`src/rtl/muldiv_pkg.sv`:
```
// Shared types and constants for the RV32M multiply/divide unit.
package muldiv_pkg;

  localparam logic [6:0] OPC_OP    = 7'b0110011;
  localparam logic [6:0] F7_MULDIV = 7'b0000001;

  typedef enum logic [2:0] {
    MUL    = 3'b000,
    MULH   = 3'b001,
    MULHSU = 3'b010,
    MULHU  = 3'b011,
    DIV    = 3'b100,
    DIVU   = 3'b101,
    REM    = 3'b110,
    REMU   = 3'b111
  } muldiv_op_e;

  typedef enum logic [1:0] {
    IDLE = 2'd0,
    CALC = 2'd1,
    FIX  = 2'd2,
    DONE = 2'd3
  } muldiv_state_e;

endpackage

```
`src/rtl/muldiv_negate.sv`:
```
// Conditional two's-complement negator used when fixing result signs.
module muldiv_negate #(
  parameter int W = 32
) (
  input  logic [W-1:0] val_i,
  input  logic         neg_i,
  output logic [W-1:0] val_o
);

  assign val_o = neg_i ? (~val_i + W'(1)) : val_i;

endmodule

```
`src/rtl/muldiv_unit.sv`:
```
// Iterative RV32M multiply/divide: 32-cycle shift-add / restoring
// divide on magnitudes, then a single sign-fix cycle.
module muldiv_unit
  import muldiv_pkg::*;
#(
  parameter int XLEN = 32
) (
  input  logic            clk,
  input  logic            rst_n,
  input  logic            start,
  input  logic [2:0]      funct3,
  input  logic [XLEN-1:0] opr_a,
  input  logic [XLEN-1:0] opr_b,
  output logic            busy,
  output logic            done,
  output logic [XLEN-1:0] result
);

  localparam int CW = $clog2(XLEN) + 1;
  localparam logic [CW-1:0] LAST = CW'(XLEN - 1);
  localparam logic [XLEN-1:0] MINV = {1'b1, {(XLEN-1){1'b0}}};
  localparam logic [XLEN-1:0] ONES = '1;

  muldiv_state_e     state_q, state_d;
  muldiv_op_e        op_q, op_d;
  logic [XLEN-1:0]   a_q, a_d;
  logic [XLEN-1:0]   b_q, b_d;
  logic              na_q, na_d;
  logic              nb_q, nb_d;
  logic [CW-1:0]     cnt_q, cnt_d;
  logic [2*XLEN-1:0] acc_q, acc_d;
  logic [XLEN-1:0]   res_q, res_d;

  muldiv_op_e      op_in;
  logic            div_in, sa, sb, na, nb, by0, ovf;
  logic [XLEN-1:0] ma, mb, fast_res;

  assign op_in  = muldiv_op_e'(funct3);
  assign div_in = funct3[2];
  assign sa = (op_in == MULH) | (op_in == MULHSU) | (div_in & ~funct3[0]);
  assign sb = (op_in == MULH) | (div_in & ~funct3[0]);
  assign na = sa & opr_a[XLEN-1];
  assign nb = sb & opr_b[XLEN-1];
  assign ma = na ? (~opr_a + XLEN'(1)) : opr_a;
  assign mb = nb ? (~opr_b + XLEN'(1)) : opr_b;
  assign by0 = div_in & (opr_b == '0);
  assign ovf = div_in & ~funct3[0] & (opr_a == MINV) & (opr_b == ONES);

  // Quotient ops get all-ones / MIN, remainder ops get dividend / zero
  always_comb begin
    fast_res = '0;
    if (!funct3[1]) fast_res = by0 ? ONES : MINV;
    else if (by0)   fast_res = opr_a;
  end

  logic [XLEN:0]     mul_sum;
  logic [2*XLEN-1:0] mul_nxt;
  logic [2*XLEN:0]   div_sh;
  logic [XLEN:0]     div_dif;
  logic [2*XLEN-1:0] div_nxt;

  assign mul_sum = {1'b0, acc_q[2*XLEN-1:XLEN]}
                 + (acc_q[0] ? {1'b0, a_q} : '0);
  assign mul_nxt = {mul_sum, acc_q[XLEN-1:1]};

  assign div_sh  = {acc_q, 1'b0};
  assign div_dif = div_sh[2*XLEN:XLEN] - {1'b0, b_q};
  assign div_nxt = div_dif[XLEN]
                 ? div_sh[2*XLEN-1:0]
                 : {div_dif[XLEN-1:0], div_sh[XLEN-1:1], 1'b1};

  logic [2*XLEN-1:0] prod_fx;
  logic [XLEN-1:0]   quot_fx, rem_fx, fix_res;

  muldiv_negate #(.W(2*XLEN)) u_neg_prod (
    .val_i (acc_q),
    .neg_i (na_q ^ nb_q),
    .val_o (prod_fx)
  );

  muldiv_negate #(.W(XLEN)) u_neg_quot (
    .val_i (acc_q[XLEN-1:0]),
    .neg_i (na_q ^ nb_q),
    .val_o (quot_fx)
  );

  muldiv_negate #(.W(XLEN)) u_neg_rem (
    .val_i (acc_q[2*XLEN-1:XLEN]),
    .neg_i (na_q),
    .val_o (rem_fx)
  );

  always_comb begin
    fix_res = '0;
    unique case (1'b1)
      op_q == MUL:            fix_res = prod_fx[XLEN-1:0];
      !op_q[2] && op_q != MUL: fix_res = prod_fx[2*XLEN-1:XLEN];
      op_q[2] && !op_q[1]:    fix_res = quot_fx;
      op_q[2] && op_q[1]:     fix_res = rem_fx;
      default:                fix_res = '0;
    endcase
  end

  always_comb begin
    state_d = state_q;
    op_d    = op_q;
    a_d     = a_q;
    b_d     = b_q;
    na_d    = na_q;
    nb_d    = nb_q;
    cnt_d   = cnt_q;
    acc_d   = acc_q;
    res_d   = res_q;
    unique case (state_q)
      IDLE: if (start) begin
        op_d  = op_in;
        a_d   = ma;
        b_d   = mb;
        na_d  = na;
        nb_d  = nb;
        cnt_d = '0;
        acc_d = {{XLEN{1'b0}}, div_in ? ma : mb};
        if (by0 | ovf) begin
          res_d   = fast_res;
          state_d = DONE;
        end else begin
          state_d = CALC;
        end
      end
      CALC: begin
        cnt_d = cnt_q + CW'(1);
        acc_d = op_q[2] ? div_nxt : mul_nxt;
        if (cnt_q == LAST) state_d = FIX;
      end
      FIX: begin
        res_d   = fix_res;
        state_d = DONE;
      end
      DONE: state_d = IDLE;
      default: state_d = IDLE;
    endcase
  end

  always_ff @(posedge clk or negedge rst_n) begin
    if (!rst_n) begin
      state_q <= IDLE;
      op_q    <= MUL;
      a_q     <= '0;
      b_q     <= '0;
      na_q    <= 1'b0;
      nb_q    <= 1'b0;
      cnt_q   <= '0;
      acc_q   <= '0;
      res_q   <= '0;
    end else begin
      state_q <= state_d;
      op_q    <= op_d;
      a_q     <= a_d;
      b_q     <= b_d;
      na_q    <= na_d;
      nb_q    <= nb_d;
      cnt_q   <= cnt_d;
      acc_q   <= acc_d;
      res_q   <= res_d;
    end
  end

  assign busy   = (state_q != IDLE);
  assign done   = (state_q == DONE);
  assign result = res_q;

endmodule
```
`config.mk`:
```
export PLATFORM = ihp-sg13g2
export DESIGN_NAME = muldiv_unit
export DESIGN_NICKNAME = d
export VERILOG_FILES = /design/src/rtl/muldiv_pkg.sv /design/src/rtl/muldiv_negate.sv /design/src/rtl/muldiv_unit.sv
export SDC_FILE = /design/constraint.sdc
export NUM_CORES = 1
export LEC_CHECK = 0
export ABC_AREA = 1
export BUFFER_PORTS_ARGS = -buffer_cell sg13g2_buf_2
export CELL_PAD_IN_SITES_DETAIL_PLACEMENT = 1
export CELL_PAD_IN_SITES_GLOBAL_PLACEMENT = 1
export CORE_UTILIZATION = 35
export DETAILED_ROUTE_END_ITERATION = 6
export GPL_TIMING_DRIVEN = 0
export PLACE_DENSITY = 0.59
export SYNTH_ARGS = -nofsm -noshare
export SYNTH_HDL_FRONTEND = slang
export SYNTH_HIERARCHICAL = 1
export SYNTH_SLANG_ARGS = --single-unit
```
`constraint.sdc`:
```
create_clock -name clk -period 9.7 [get_ports clk]
set_input_delay 0.97 -clock clk [delete_from_list [all_inputs] [get_ports clk]]
set_output_delay 0.97 -clock clk [all_outputs]
set_load 0.01 [all_outputs]
```
Word-level counts from Yosys, hierarchy flattened
Cells that the tools add are included.
- bitwise gates (word level): 17
- multiplexer cells: 24
- add/subtract/negate cells: 8
- equality and inequality tests: 11
- reduce and logical (&&, ||, !) cells: 16
- operator list (cell ; count):
    $mux 32 ; 10
    $mux 64 ; 4
    $add 32x1->32 const B ; 4
    $not 32->32 ; 4
    $pmux 32 s4 ; 1
    $pmux 64 s2 ; 1
    $add 64x1->64 const B ; 1
    $eq 32x32->1 const B ; 2
    $not 64->64 ; 1
    $pmux 32 s2 ; 1
    $add 32x32->33 ; 1
    $sub 33x32->33 ; 1
    $logic_not 32->1 ; 1
    $mux 31 ; 1
    $pmux 6 s2 ; 1
    $pmux 2 s4 ; 1
    $add 6x1->6 const B ; 1
    $and 1x1->1 ; 6
    $eq 6x5->1 const B ; 1
    $mux 2 ; 3
    $mux 6 ; 1
    $ne 2x2->1 const B ; 3
    $reduce_and 2->1 ; 3
    $reduce_bool 2->1 ; 3
    other kinds (13) ; 20
- output and inout port bits: 34
- logic and storage cells: 85
- bits in registers: 173

Logic depth before layout (Yosys ltp)
Gate-level depths: netlist of the first run.
- depth in word-level cells: 8
- mapped depth: 42
- depth with buffers taken out: 41

By module
The synthesis of the first run kept the hierarchy.
- modules (own cells, without submodules) (module ; area an instance (um^2) ; times used ; seq. area each (um^2) ; cells an instance):
    muldiv_unit ; 25326.3 ; 1 ; 8475.1 ; 2023
    muldiv_negate at u_neg_prod ; 2389.6 ; 1 ; 0.0 ; 249
    muldiv_negate at u_neg_quot ... ; 1164.8 ; 2 ; 0.0 ; 126

Worst setup path before layout of the first run
Ideal clock, no wire load.
- path kind: input to register
- start point: input opr_b[1]
- end point: register res_q[11], in the netlist result[11]
- setup slack: 5.958 ns
- arrival: 3.620 ns
- path buffers: 3
- stages on the path: 41
- setup time: 0.122 ns
- cell sequence: inv_2 > nand3_1 > nand2b_2 > nor2_2 > inv_1 > nor2_2 > inv_2 > nor2_2 > nand3_1 > nor2_2 > inv_2 > nor3_2 > nand2b_2 > nor2_2 > inv_1 > nor2_2 > inv_2 > nor3_2 > (+5 left out) > nor3_2 > nand2_2 > nor2_2 > inv_1 > nor2_2 > inv_2 > nor3_2 > nand2b_2 > nor2_2 > nand2b_2 > nor2_2 > nand3_1 > buf_4 > nand2b_2 > nor2b_2 > buf_8 > buf_16 > mux2_1
- longest elaborated chain between the ends: 7
- elaborated cells between the ends (all ways): 13
- ends and longest elaborated chain (element ; line ; text):
    start, declared ; muldiv_unit.sv:13 ; input logic [XLEN-1:0] opr_b,
    $logic_not 32->1 ; muldiv_unit.sv:46 ; assign by0 = div_in & (opr_b == '0);
    $and 1x1->1 ; muldiv_unit.sv:46 ;
    $mux 31 / $mux 32 (equally long branches) ; muldiv_unit.sv:52, muldiv_unit.sv:53 ;
    $mux 32 ; muldiv_unit.sv:52 ; if (!funct3[1]) fast_res = by0 ? ONES : MINV;
    $mux 32 ; muldiv_unit.sv:123 ; if (by0 | ovf) begin
    $mux 32 ; muldiv_unit.sv:115 ; IDLE: if (start) begin
    $pmux 32 s2 ; muldiv_unit.sv:114 ; unique case (state_q)
    end signal, assigned ; muldiv_unit.sv:164 ; res_q <= res_d;
    end, declared ; muldiv_unit.sv:32 ; logic [XLEN-1:0] res_q, res_d;
Several ways; a longest one is shown, not always the timed one. The select of a mux whose other input is x is not followed.
A chain may end at the register's enable or synchronous reset.

Worst setup path after layout of the first run
- start point: input opr_b[0]
- end point: register res_q[2], in the netlist result[2]
The elaborated chain is that of the path after synthesis.

==> reports/qor.tcl, run 1 <==
set qor(status) {complete, but fails checks}
set qor(violations) {fanout limit}
set qor(port_buffer_count) 91
set qor(drc_errors_left) 0
set qor(timing.fmax_mhz) 214
set qor(ys.flop_type) {sg13g2_dfrbpq_1}
set qor(ctsLongestPathBuffers) 3
set qor(regToRegSetupSlack_ns) 5.31
set qor(insertion_delay_ns) 0.30
set qor(fillers) 6492
set qor(first_iter_violations) 1281
set qor(top_fanout_value_on_the_critical_path) 8
set qor(timing.hold.ws_ns) 0.277
set qor(synthesis_to_layout_area_growth_pct) 14.1
set qor(final_max_slew_viol_count) 0
set qor(place_inst) 2767
set qor(finalCoreUtilization_pct) 40.3
set qor(hold_viol_final) 0
set qor(num_tap_cells) 0
set qor(totalWireLength_mm) 110
set qor(timing.hold.worst.class) {reg -> reg}
set qor(initial_utilization_pct) 35.3
set qor(die_height_um) 328
set qor(grt_antenna_before_repair) 1
set qor(vias_in_the_first_global_route) 18600
set qor(cp_data_required_time_ns) 9.88
set qor(final.setup_skew_ns) 0.00568
set qor(avgRoutedWirePerCell_um) 38.9
set qor(slew_headroom_pct) 81.5
set qor(stdcell_count) 2829
set qor(grt_max_degree) 17
set qor(synth_top_area_share_pct) 28.2
set qor(worst_ir_drop_vdd_uv) 4430
set qor(holdBufCountCts) 0
set qor(cp_slowest_stage_delay_ns) 0.23
set qor(metal3_length_mm) 49.6
set qor(n_diodes) 0
set qor(clock_tree_from_tritoncts) {done}
set qor(cap_violations) 0
set qor(seq_cells_post_synth) 173
set qor(post_cts_resized) 0
set qor(viasPerCell) 6.46
set qor(synth_top_cell_by_area) {sg13g2_dfrbpq_1}
set qor(period_needed_ns) 4.67
set qor(cp_data_arrival_time_ns) 4.86
set qor(num_io_pins) 104
set qor(top_cells_by_area_synth) {sg13g2_dfrbpq_1, sg13g2_nand2_1, sg13g2_xnor2_1, sg13g2_o21ai_1, sg13g2_a21oi_1}
set qor(total_number_of_vias) 18300
set qor(clk_pin_slew_worst_paths_ns) 0.02
set qor(critPathCaptureType) {flop}
set qor(setup_violations) 0
set qor(post_synthesis_instance_area_um2) 30000
set qor(drtAntennaViolNets) 0
set qor(crit_path_frequent_cell) {sg13g2_nor2_2}
set qor(timing.setup.tns_ns) 0
set qor(synth_seq_area_share_pct) 28.2
set qor(final_estimated_routing_congestion_in_global_placement) 0.494
set qor(postSynthNetCount) 2594
set qor(num-nets-final) 2888
set qor(overflow_left_after_global_routing) 0
set qor(core_footprint_um2) 85100
set qor(yosysUniqueCellTypes) 39
set qor(pwr_density_cell_nw_per_um2) 182
set qor(cts_sinks) 173
set qor(max_fanout_violation_count) 1
set qor(cts-root-buf) {sg13g2_buf_16}
set qor(cts-buffers-inserted) 49
set qor(setup_buffers_after_cts) 0
set qor(rows) 77
set qor(die_area_um2) 108000
set qor(critical-path-slowest-cell) {sg13g2_buf_1}
set qor(setup_repair_after_global_routing_missed_its_margin) {no}
set qor(route.metal4.wl_mm) 6.35
set qor(grt_first_pass_wirelength_mm) 155
set qor(yosys_warnings) 6
set qor(layout-drive-gt1-share_pct) 10.5
set qor(globalRouteTotalUtil_pct) 13.3
set qor(detail_route.first_pass.iterations) 5
set qor(route.layer.metal2.wl_mm) 54.1
set qor(leakage_nw) 3070
set qor(layout_worst_path_cycle_share_pct) 48.2
set qor(timing_worst_slew_pin_value_ns) 0.464
set qor(syn-mean-instance-area_um2) 11.9
set qor(cts-htree-levels) 5
set qor(post-dp-hpwl_mm) 94.5
set qor(timing.setup.critical_path_class) {in -> reg}
set qor(synthesis.instances) 2524
set qor(timing.critical_path.from_type) {input port}
set qor(die_x_um) 328
logic make-up after synthesis:
kind of cell              Yosys count  synth area share, %
and+or+nand+nor                  1115                 30.5
AOI/OAI and AO/OA                 556                 17.3
buffers and inverters             428                 11.4
xor gates and xnor gates          215                 10.4
DFF                               173                 28.2
muxes                              37                 2.23
cell type report:
| type | count | area, um^2 | share of cell area, % |
|---|---|---|---|
| multi-input combinational | 1923 | 18200 | 53.0 |
| sequential | 173 | 8480 | 24.7 |
| clock buffer | 49 | 2220 | 6.49 |
| timing repair buffer | 243 | 1930 | 5.63 |
| buffer | 161 | 1890 | 5.51 |
| inverter | 267 | 1530 | 4.47 |
| clock inverter | 13 | 70.8 | 0.206 |
synthesized netlist by cell type (all sizes together) (26+ instances only):
library cell / number
buf: 154
nand2: 537
o21ai: 247
a21oi: 232
nor2b: 40
xor2: 45
nand3: 124
inv: 267
a22oi: 72
nand4: 26
nand2b: 35
xnor2: 170
nor2: 253
nor3: 57
dfrbpq: 173
mux2: 37
power breakdown:
group	internal (mW)	switching (mW)
Sequential	1.43	0.269
Combinational	1.30	2.18
Clock	0.736	0.309
Total	3.47	2.76
worst paths after layout:
check,depth (start not counted),startpoint,endpoint
setup / recovery,43,opr_b[0],result[2]$_DFFE_PN0P_
hold / removal,1,cnt_q[3]$_DFFE_PN0P_,cnt_q[3]$_DFFE_PN0P_
setup reg to reg,44,acc_q[32]$_DFFE_PN0P_,acc_q[43]$_DFFE_PN0P_
hold reg to reg,1,cnt_q[3]$_DFFE_PN0P_,cnt_q[3]$_DFFE_PN0P_
max in group asynchronous,5,rst_n,acc_q[49]$_DFFE_PN0P_
min in group asynchronous,2,rst_n,result[7]$_DFFE_PN0P_
cell usage in the layout, fill, tap and decap left out, types with 2 or more instances in the layout:
| master | count |
|---|---|
| sg13g2_xor2_1 | 45 |
| sg13g2_or2_1 | 7 |
| sg13g2_nor2b_2 | 2 |
| sg13g2_inv_4 | 3 |
| sg13g2_xnor2_1 | 170 |
| sg13g2_nand2b_1 | 27 |
| sg13g2_nor2_2 | 24 |
| sg13g2_nand2_2 | 20 |
| sg13g2_dlygate4sd2_1 | 7 |
| sg13g2_a22oi_1 | 72 |
| sg13g2_nand2b_2 | 8 |
| sg13g2_buf_4 | 27 |
| sg13g2_buf_16 | 52 |
| sg13g2_o21ai_1 | 247 |
| sg13g2_inv_2 | 18 |
| sg13g2_a21o_1 | 4 |
| sg13g2_nand4_1 | 26 |
| sg13g2_nor3_1 | 38 |
| sg13g2_buf_2 | 99 |
| sg13g2_a21oi_2 | 2 |
| sg13g2_nor4_1 | 3 |
| sg13g2_a21oi_1 | 230 |
| sg13g2_inv_1 | 258 |
| sg13g2_nor2_1 | 229 |
| sg13g2_buf_1 | 247 |
| sg13g2_dfrbpq_1 | 173 |
| sg13g2_nand2_1 | 517 |
| sg13g2_nand3_1 | 124 |
| sg13g2_and3_1 | 5 |
| sg13g2_mux2_1 | 37 |
| sg13g2_nand3b_1 | 14 |
| sg13g2_nor3_2 | 19 |
| sg13g2_buf_8 | 21 |
| sg13g2_nor2b_1 | 38 |
| sg13g2_and2_1 | 12 |
per-stage QoR:
stage               worst slack (ns)  cell area (um^2)  power, mW
finish                          5.03             34300       6.23
global route                    4.62             34300       6.65
CTS                             5.03             34300       6.20
detailed placement              4.68             32000       5.13
global placement                5.15             30900       4.89
floorplan                       5.96             30000       3.92
worst max-delay path, delay by kind of cell:
family	cells	cell delay, ns
buf+inv	15	1.13
mux	1	0.22
simple gates	27	2.52
registers in the layout, indices dropped and copies added, names as in the netlist:
name     flops
nb_q         1
result      32
acc_q       64
op_q         3
na_q         1
a_q         32
state_q      2
b_q         32
cnt_q        6
per-layer routing:
layer	GRT usage, %	share of wire (%)	up-vias
Metal4	1.03	5.8	2
Metal2	31.6	49	8746
Metal5	0	0.0082	-
Metal3	21.7	45	559
Metal1	-	-	8961
No activity file was read; power rests on OpenSTA's default activity.
==> run 2, diff against run 1 <==
--- a/config.mk
+++ b/config.mk
@@ -5,14 +5,14 @@
 export SDC_FILE = /design/constraint.sdc
 export NUM_CORES = 1
 export LEC_CHECK = 0
-export ABC_AREA = 1
+export ABC_AREA = 0
 export BUFFER_PORTS_ARGS = -buffer_cell sg13g2_buf_2
 export CELL_PAD_IN_SITES_DETAIL_PLACEMENT = 1
 export CELL_PAD_IN_SITES_GLOBAL_PLACEMENT = 1
 export CORE_UTILIZATION = 35
 export DETAILED_ROUTE_END_ITERATION = 6
 export GPL_TIMING_DRIVEN = 0
-export PLACE_DENSITY = 0.59
+export PLACE_DENSITY = 0.58
 export SYNTH_ARGS = -nofsm -noshare
 export SYNTH_HDL_FRONTEND = slang
 export SYNTH_HIERARCHICAL = 1
==> constraint.sdc (replaced) <==
create_clock -name clk -period 4.58 [get_ports clk]
set_input_delay 0.458 -clock clk [delete_from_list [all_inputs] [get_ports clk]]
set_output_delay 0.458 -clock clk [all_outputs]
set_load 0.01 [all_outputs]
==> reports/qor.tcl, run 2 <==
set qor(grt_max_degree) 17 ;# unchanged
set qor(ctsLongestPathBuffers) 3 ;# unchanged
set qor(total_number_of_vias) 20600 ;# +13%
set qor(num_tap_cells) 0 ;# unchanged
set qor(hold_viol_final) 0 ;# unchanged
set qor(setup_repair_after_global_routing_missed_its_margin) {no}
set qor(detail_route.first_pass.iterations) 5 ;# unchanged
set qor(detailedPlace.worstSlack_ns) 0.0501 ;# -4.63 ns
set qor(critPathBufInv) 15 ;# unchanged
set qor(synth_seq_area_share_pct) 25.3 ;# -2.9 points
set qor(timing.setup.critical_path_class) {reg -> reg}
set qor(drtAntennaViolNets) 0 ;# unchanged
set qor(synthesis_to_layout_area_growth_pct) 13.3
set qor(cts_sinks) 173 ;# unchanged
set qor(cp_data_arrival_time_ns) 4.28 ;# -0.58 ns
set qor(insertion_delay_ns) 0.31 ;# about the same
set qor(regToRegSetupSlack_ns) 0.48 ;# -4.83 ns
set qor(leakage_nw) 3440 ;# +12%
set qor(timing.final.ws_setup_ns) 0.485 ;# -4.54 ns
set qor(route.layer.metal2.wl_mm) 58.9 ;# +8.9%
set qor(avgRoutedWirePerCell_um) 41.5 ;# +6.7%
set qor(port_buffer_count) 70 ;# -23%
set qor(violations) {fanout limit}
set qor(final.setup_skew_ns) 0.00739 ;# +0.00170 ns
set qor(syn-mean-instance-area_um2) 12.6 ;# +5.6%
set qor(core_footprint_um2) 94500 ;# +11%
set qor(postSynthNetCount) 2730 ;# +5.2%
set qor(synth_top_cell_by_area) {sg13g2_dfrbpq_1}
set qor(cap_violations) 0 ;# unchanged
set qor(drc_errors_left) 0 ;# unchanged
set qor(num_io_pins) 104 ;# unchanged
set qor(fillers) 7096 ;# +9.3%
set qor(globalRouteTotalUtil_pct) 13.6 ;# +0.26 points
set qor(timing.setup.tns_ns) 0 ;# unchanged
set qor(viasPerCell) 6.87 ;# +6.4%
set qor(yosysUniqueCellTypes) 39 ;# unchanged
set qor(layout_worst_path_cycle_share_pct) 89.4
set qor(synth_top_area_share_pct) 25.3 ;# -2.9 points
set qor(seq_cells_post_synth) 173 ;# unchanged
set qor(cts-buffers-inserted) 49 ;# unchanged
set qor(mostFrequentLayoutCell) {sg13g2_buf_1}
set qor(clk_pin_slew_worst_paths_ns) 0.02 ;# about the same
set qor(timing.fmax_mhz) 244
set qor(final_estimated_routing_congestion_in_global_placement) 0.507 ;# +2.6%
set qor(critical_path.top_delay_family) {buffers and inverters}
set qor(cp_data_required_time_ns) 4.76 ;# -5.12 ns
set qor(grt_first_pass_wirelength_mm) 175 ;# +13%
set qor(vias_in_the_first_global_route) 20800 ;# +12%
set qor(synth.top_cells.by_count) {sg13g2_o21ai_1, sg13g2_nand2_1, sg13g2_buf_1, sg13g2_xnor2_1, sg13g2_dfrbpq_1}
set qor(timing_worst_slew_pin_value_ns) 0.436 ;# -0.0280 ns
set qor(first_iter_violations) 1725 ;# +35%
set qor(overflow_left_after_global_routing) 0 ;# unchanged
set qor(final_max_slew_viol_count) 0 ;# unchanged
set qor(die_height_um) 344 ;# +4.9%
set qor(max_fanout_violation_count) 1 ;# unchanged
set qor(critical-path-slowest-cell) {sg13g2_buf_1}
set qor(cp_slowest_stage_delay_ns) 0.30 ;# +0.07 ns
set qor(route.metal4.wl_mm) 6.21 ;# -2.2%
set qor(cts-htree-levels) 5 ;# unchanged
set qor(cts-root-buf) {sg13g2_buf_16}
set qor(top_cells_by_area_synth) {sg13g2_dfrbpq_1, sg13g2_o21ai_1, sg13g2_xnor2_1, sg13g2_nand2_1, sg13g2_buf_1}
set qor(fin_total_pwr_mw) 7.13 ;# +14%
set qor(critPathCaptureType) {flop}
set qor(setup_violations) 0 ;# unchanged
set qor(metal3_length_mm) 58.6 ;# +18%
set qor(rows) 81 ;# +5.2%
set qor(num-nets-final) 3057 ;# +5.9%
set qor(clock_tree_from_tritoncts) {done}
set qor(most_common_cell_in_the_netlist) {sg13g2_o21ai_1}
set qor(worst_ir_drop_vdd_uv) 5540 ;# +25%
set qor(die_x_um) 344 ;# +4.9%
set qor(layout_common_cells) {sg13g2_buf_1, sg13g2_o21ai_1, sg13g2_nand2_1}
set qor(top_fanout_value_on_the_critical_path) 8 ;# unchanged
set qor(yosys_warnings) 6 ;# unchanged
set qor(top_register_by_number_of_flip_flops) {acc_q}
set qor(timing.critical_path.from_type) {flop}
set qor(topRoutingLayerUsed) {Metal5}
set qor(period_needed_ns) 4.10
set qor(n_diodes) 0 ;# unchanged
set qor(holdBufCountCts) 0 ;# unchanged
set qor(largest_register_ff_count) 64 ;# unchanged
set qor(post-dp-hpwl_mm) 104 ;# +11%
set qor(ys.flop_type) {sg13g2_dfrbpq_1}
set qor(initial_utilization_pct) 35.4 ;# +0.087 points
set qor(slew_headroom_pct) 82.6 ;# +1.1 points
set qor(crit_path_frequent_cell) {sg13g2_buf_1}
set qor(grt_antenna_before_repair) 0 ;# -1
set qor(status) {complete, but fails checks}
set qor(totalWireLength_mm) 125 ;# +13%
set qor(layout-drive-gt1-share_pct) 8.07 ;# -2.5 points
set qor(die_area_um2) 118000 ;# +10%
set qor(timing.hold.worst.class) {reg -> reg}
set qor(critical_path.cell_chain) {buf_1, buf_1, buf_2, buf_1, buf_1, buf_2, buf_1, buf_1, buf_1, buf_1, buf_2, buf_1, buf_2, buf_1, buf_2, a22oi_1, or4_1, nand3_1}
set qor(post_synthesis_instance_area_um2) 33500 ;# +11%
set qor(pwr_density_cell_nw_per_um2) 188 ;# +3.5%
set qor(synthesis.instances) 2660 ;# +5.4%
[run 2: cell count changes in the layout (fill, tap and decap cells not counted), sizes merged, moves of 66 or more]
cell | previous run | this run
a21oi | 232 | 141
buf | 446 | 638
inv | 280 | 95
mux2 | 37 | 106
nand2 | 537 | 371
nand3 | 124 | 58
nor2 | 253 | 141
nor2b | 40 | 107
o21ai | 247 | 401
[run 2: routing by layer]
metal / track usage, % / vias up
Metal2: 31.2 / 10100
Metal4: 0.613 / 32
Metal1: - / 9781
Metal5: 0.259 / -
Metal3: 23.0 / 693
[run 2: path summary, 6_finish.rpt]
kind	from	endpoint	cells past startpoint
min	b_q[3]$_DFFE_PN0P_	b_q[3]$_DFFE_PN0P_	2
max reg2reg	acc_q[0]$_DFFE_PN0P_	acc_q[63]$_DFFE_PN0P_	18
max	acc_q[0]$_DFFE_PN0P_	acc_q[63]$_DFFE_PN0P_	18
min in group asynchronous	rst_n	acc_q[7]$_DFFE_PN0P_	3
min reg2reg	b_q[3]$_DFFE_PN0P_	b_q[3]$_DFFE_PN0P_	2
max in group asynchronous	rst_n	b_q[18]$_DFFE_PN0P_	5
[run 2: logic make-up (layout without fill, tap and decap cells)]
family / Yosys count / after routing / synth area share [%]
DFF: 173 / 173 / 25.3
muxes: 106 / 106 / 5.90
xor gates and xnor gates: 301 / 301 / 13.1
buffers and inverters: 395 / 733 / 9.72
and+or+nand+nor: 1001 / 1001 / 26.1
AOI/OAI and AO/OA: 684 / 684 / 19.9
[run 2: area by class of cell]
class | instances | area, um^2 | share of cell area [%]
Multi-Input combinational cell | 2092 | 21700 | 57.3
Sequential cell | 173 | 8480 | 22.4
Buffer | 313 | 2800 | 7.39
Clock buffer | 49 | 2220 | 5.87
Timing Repair Buffer | 276 | 2140 | 5.66
Inverter | 82 | 452 | 1.19
Clock inverter | 13 | 70.8 | 0.187
[run 2: power by group]
group / internal, mW / switching (mW)
Clock: 1.56 / 0.664
Sequential: 2.28 / 0.136
Combinational: 0.927 / 1.57
Total: 4.76 / 2.37
[run 2: stage by stage]
stage	util, %	instance area, um^2	hold slack [ns]	instances
after floorplan	-	33500	0.263	2660
after global placement	36.1	34100	0.275	2730
after detailed placement	37.7	35600	0.286	2936
after CTS	40.1	37900	0.295	2998
after global routing	40.1	37900	0.320	2998
final	40.1	37900	0.293	2998
[run 2: repair_timing]
action,in CTS,in global routing
setup endpoints to repair,0,19
setup buffers,0,0
gates resized for setup,0,7
[run 2: worst min-delay path: stages, from the launching register on]
cell             delay, ns
sg13g2_dfrbpq_1       0.17
sg13g2_nand2_1        0.04
sg13g2_o21ai_1        0.04
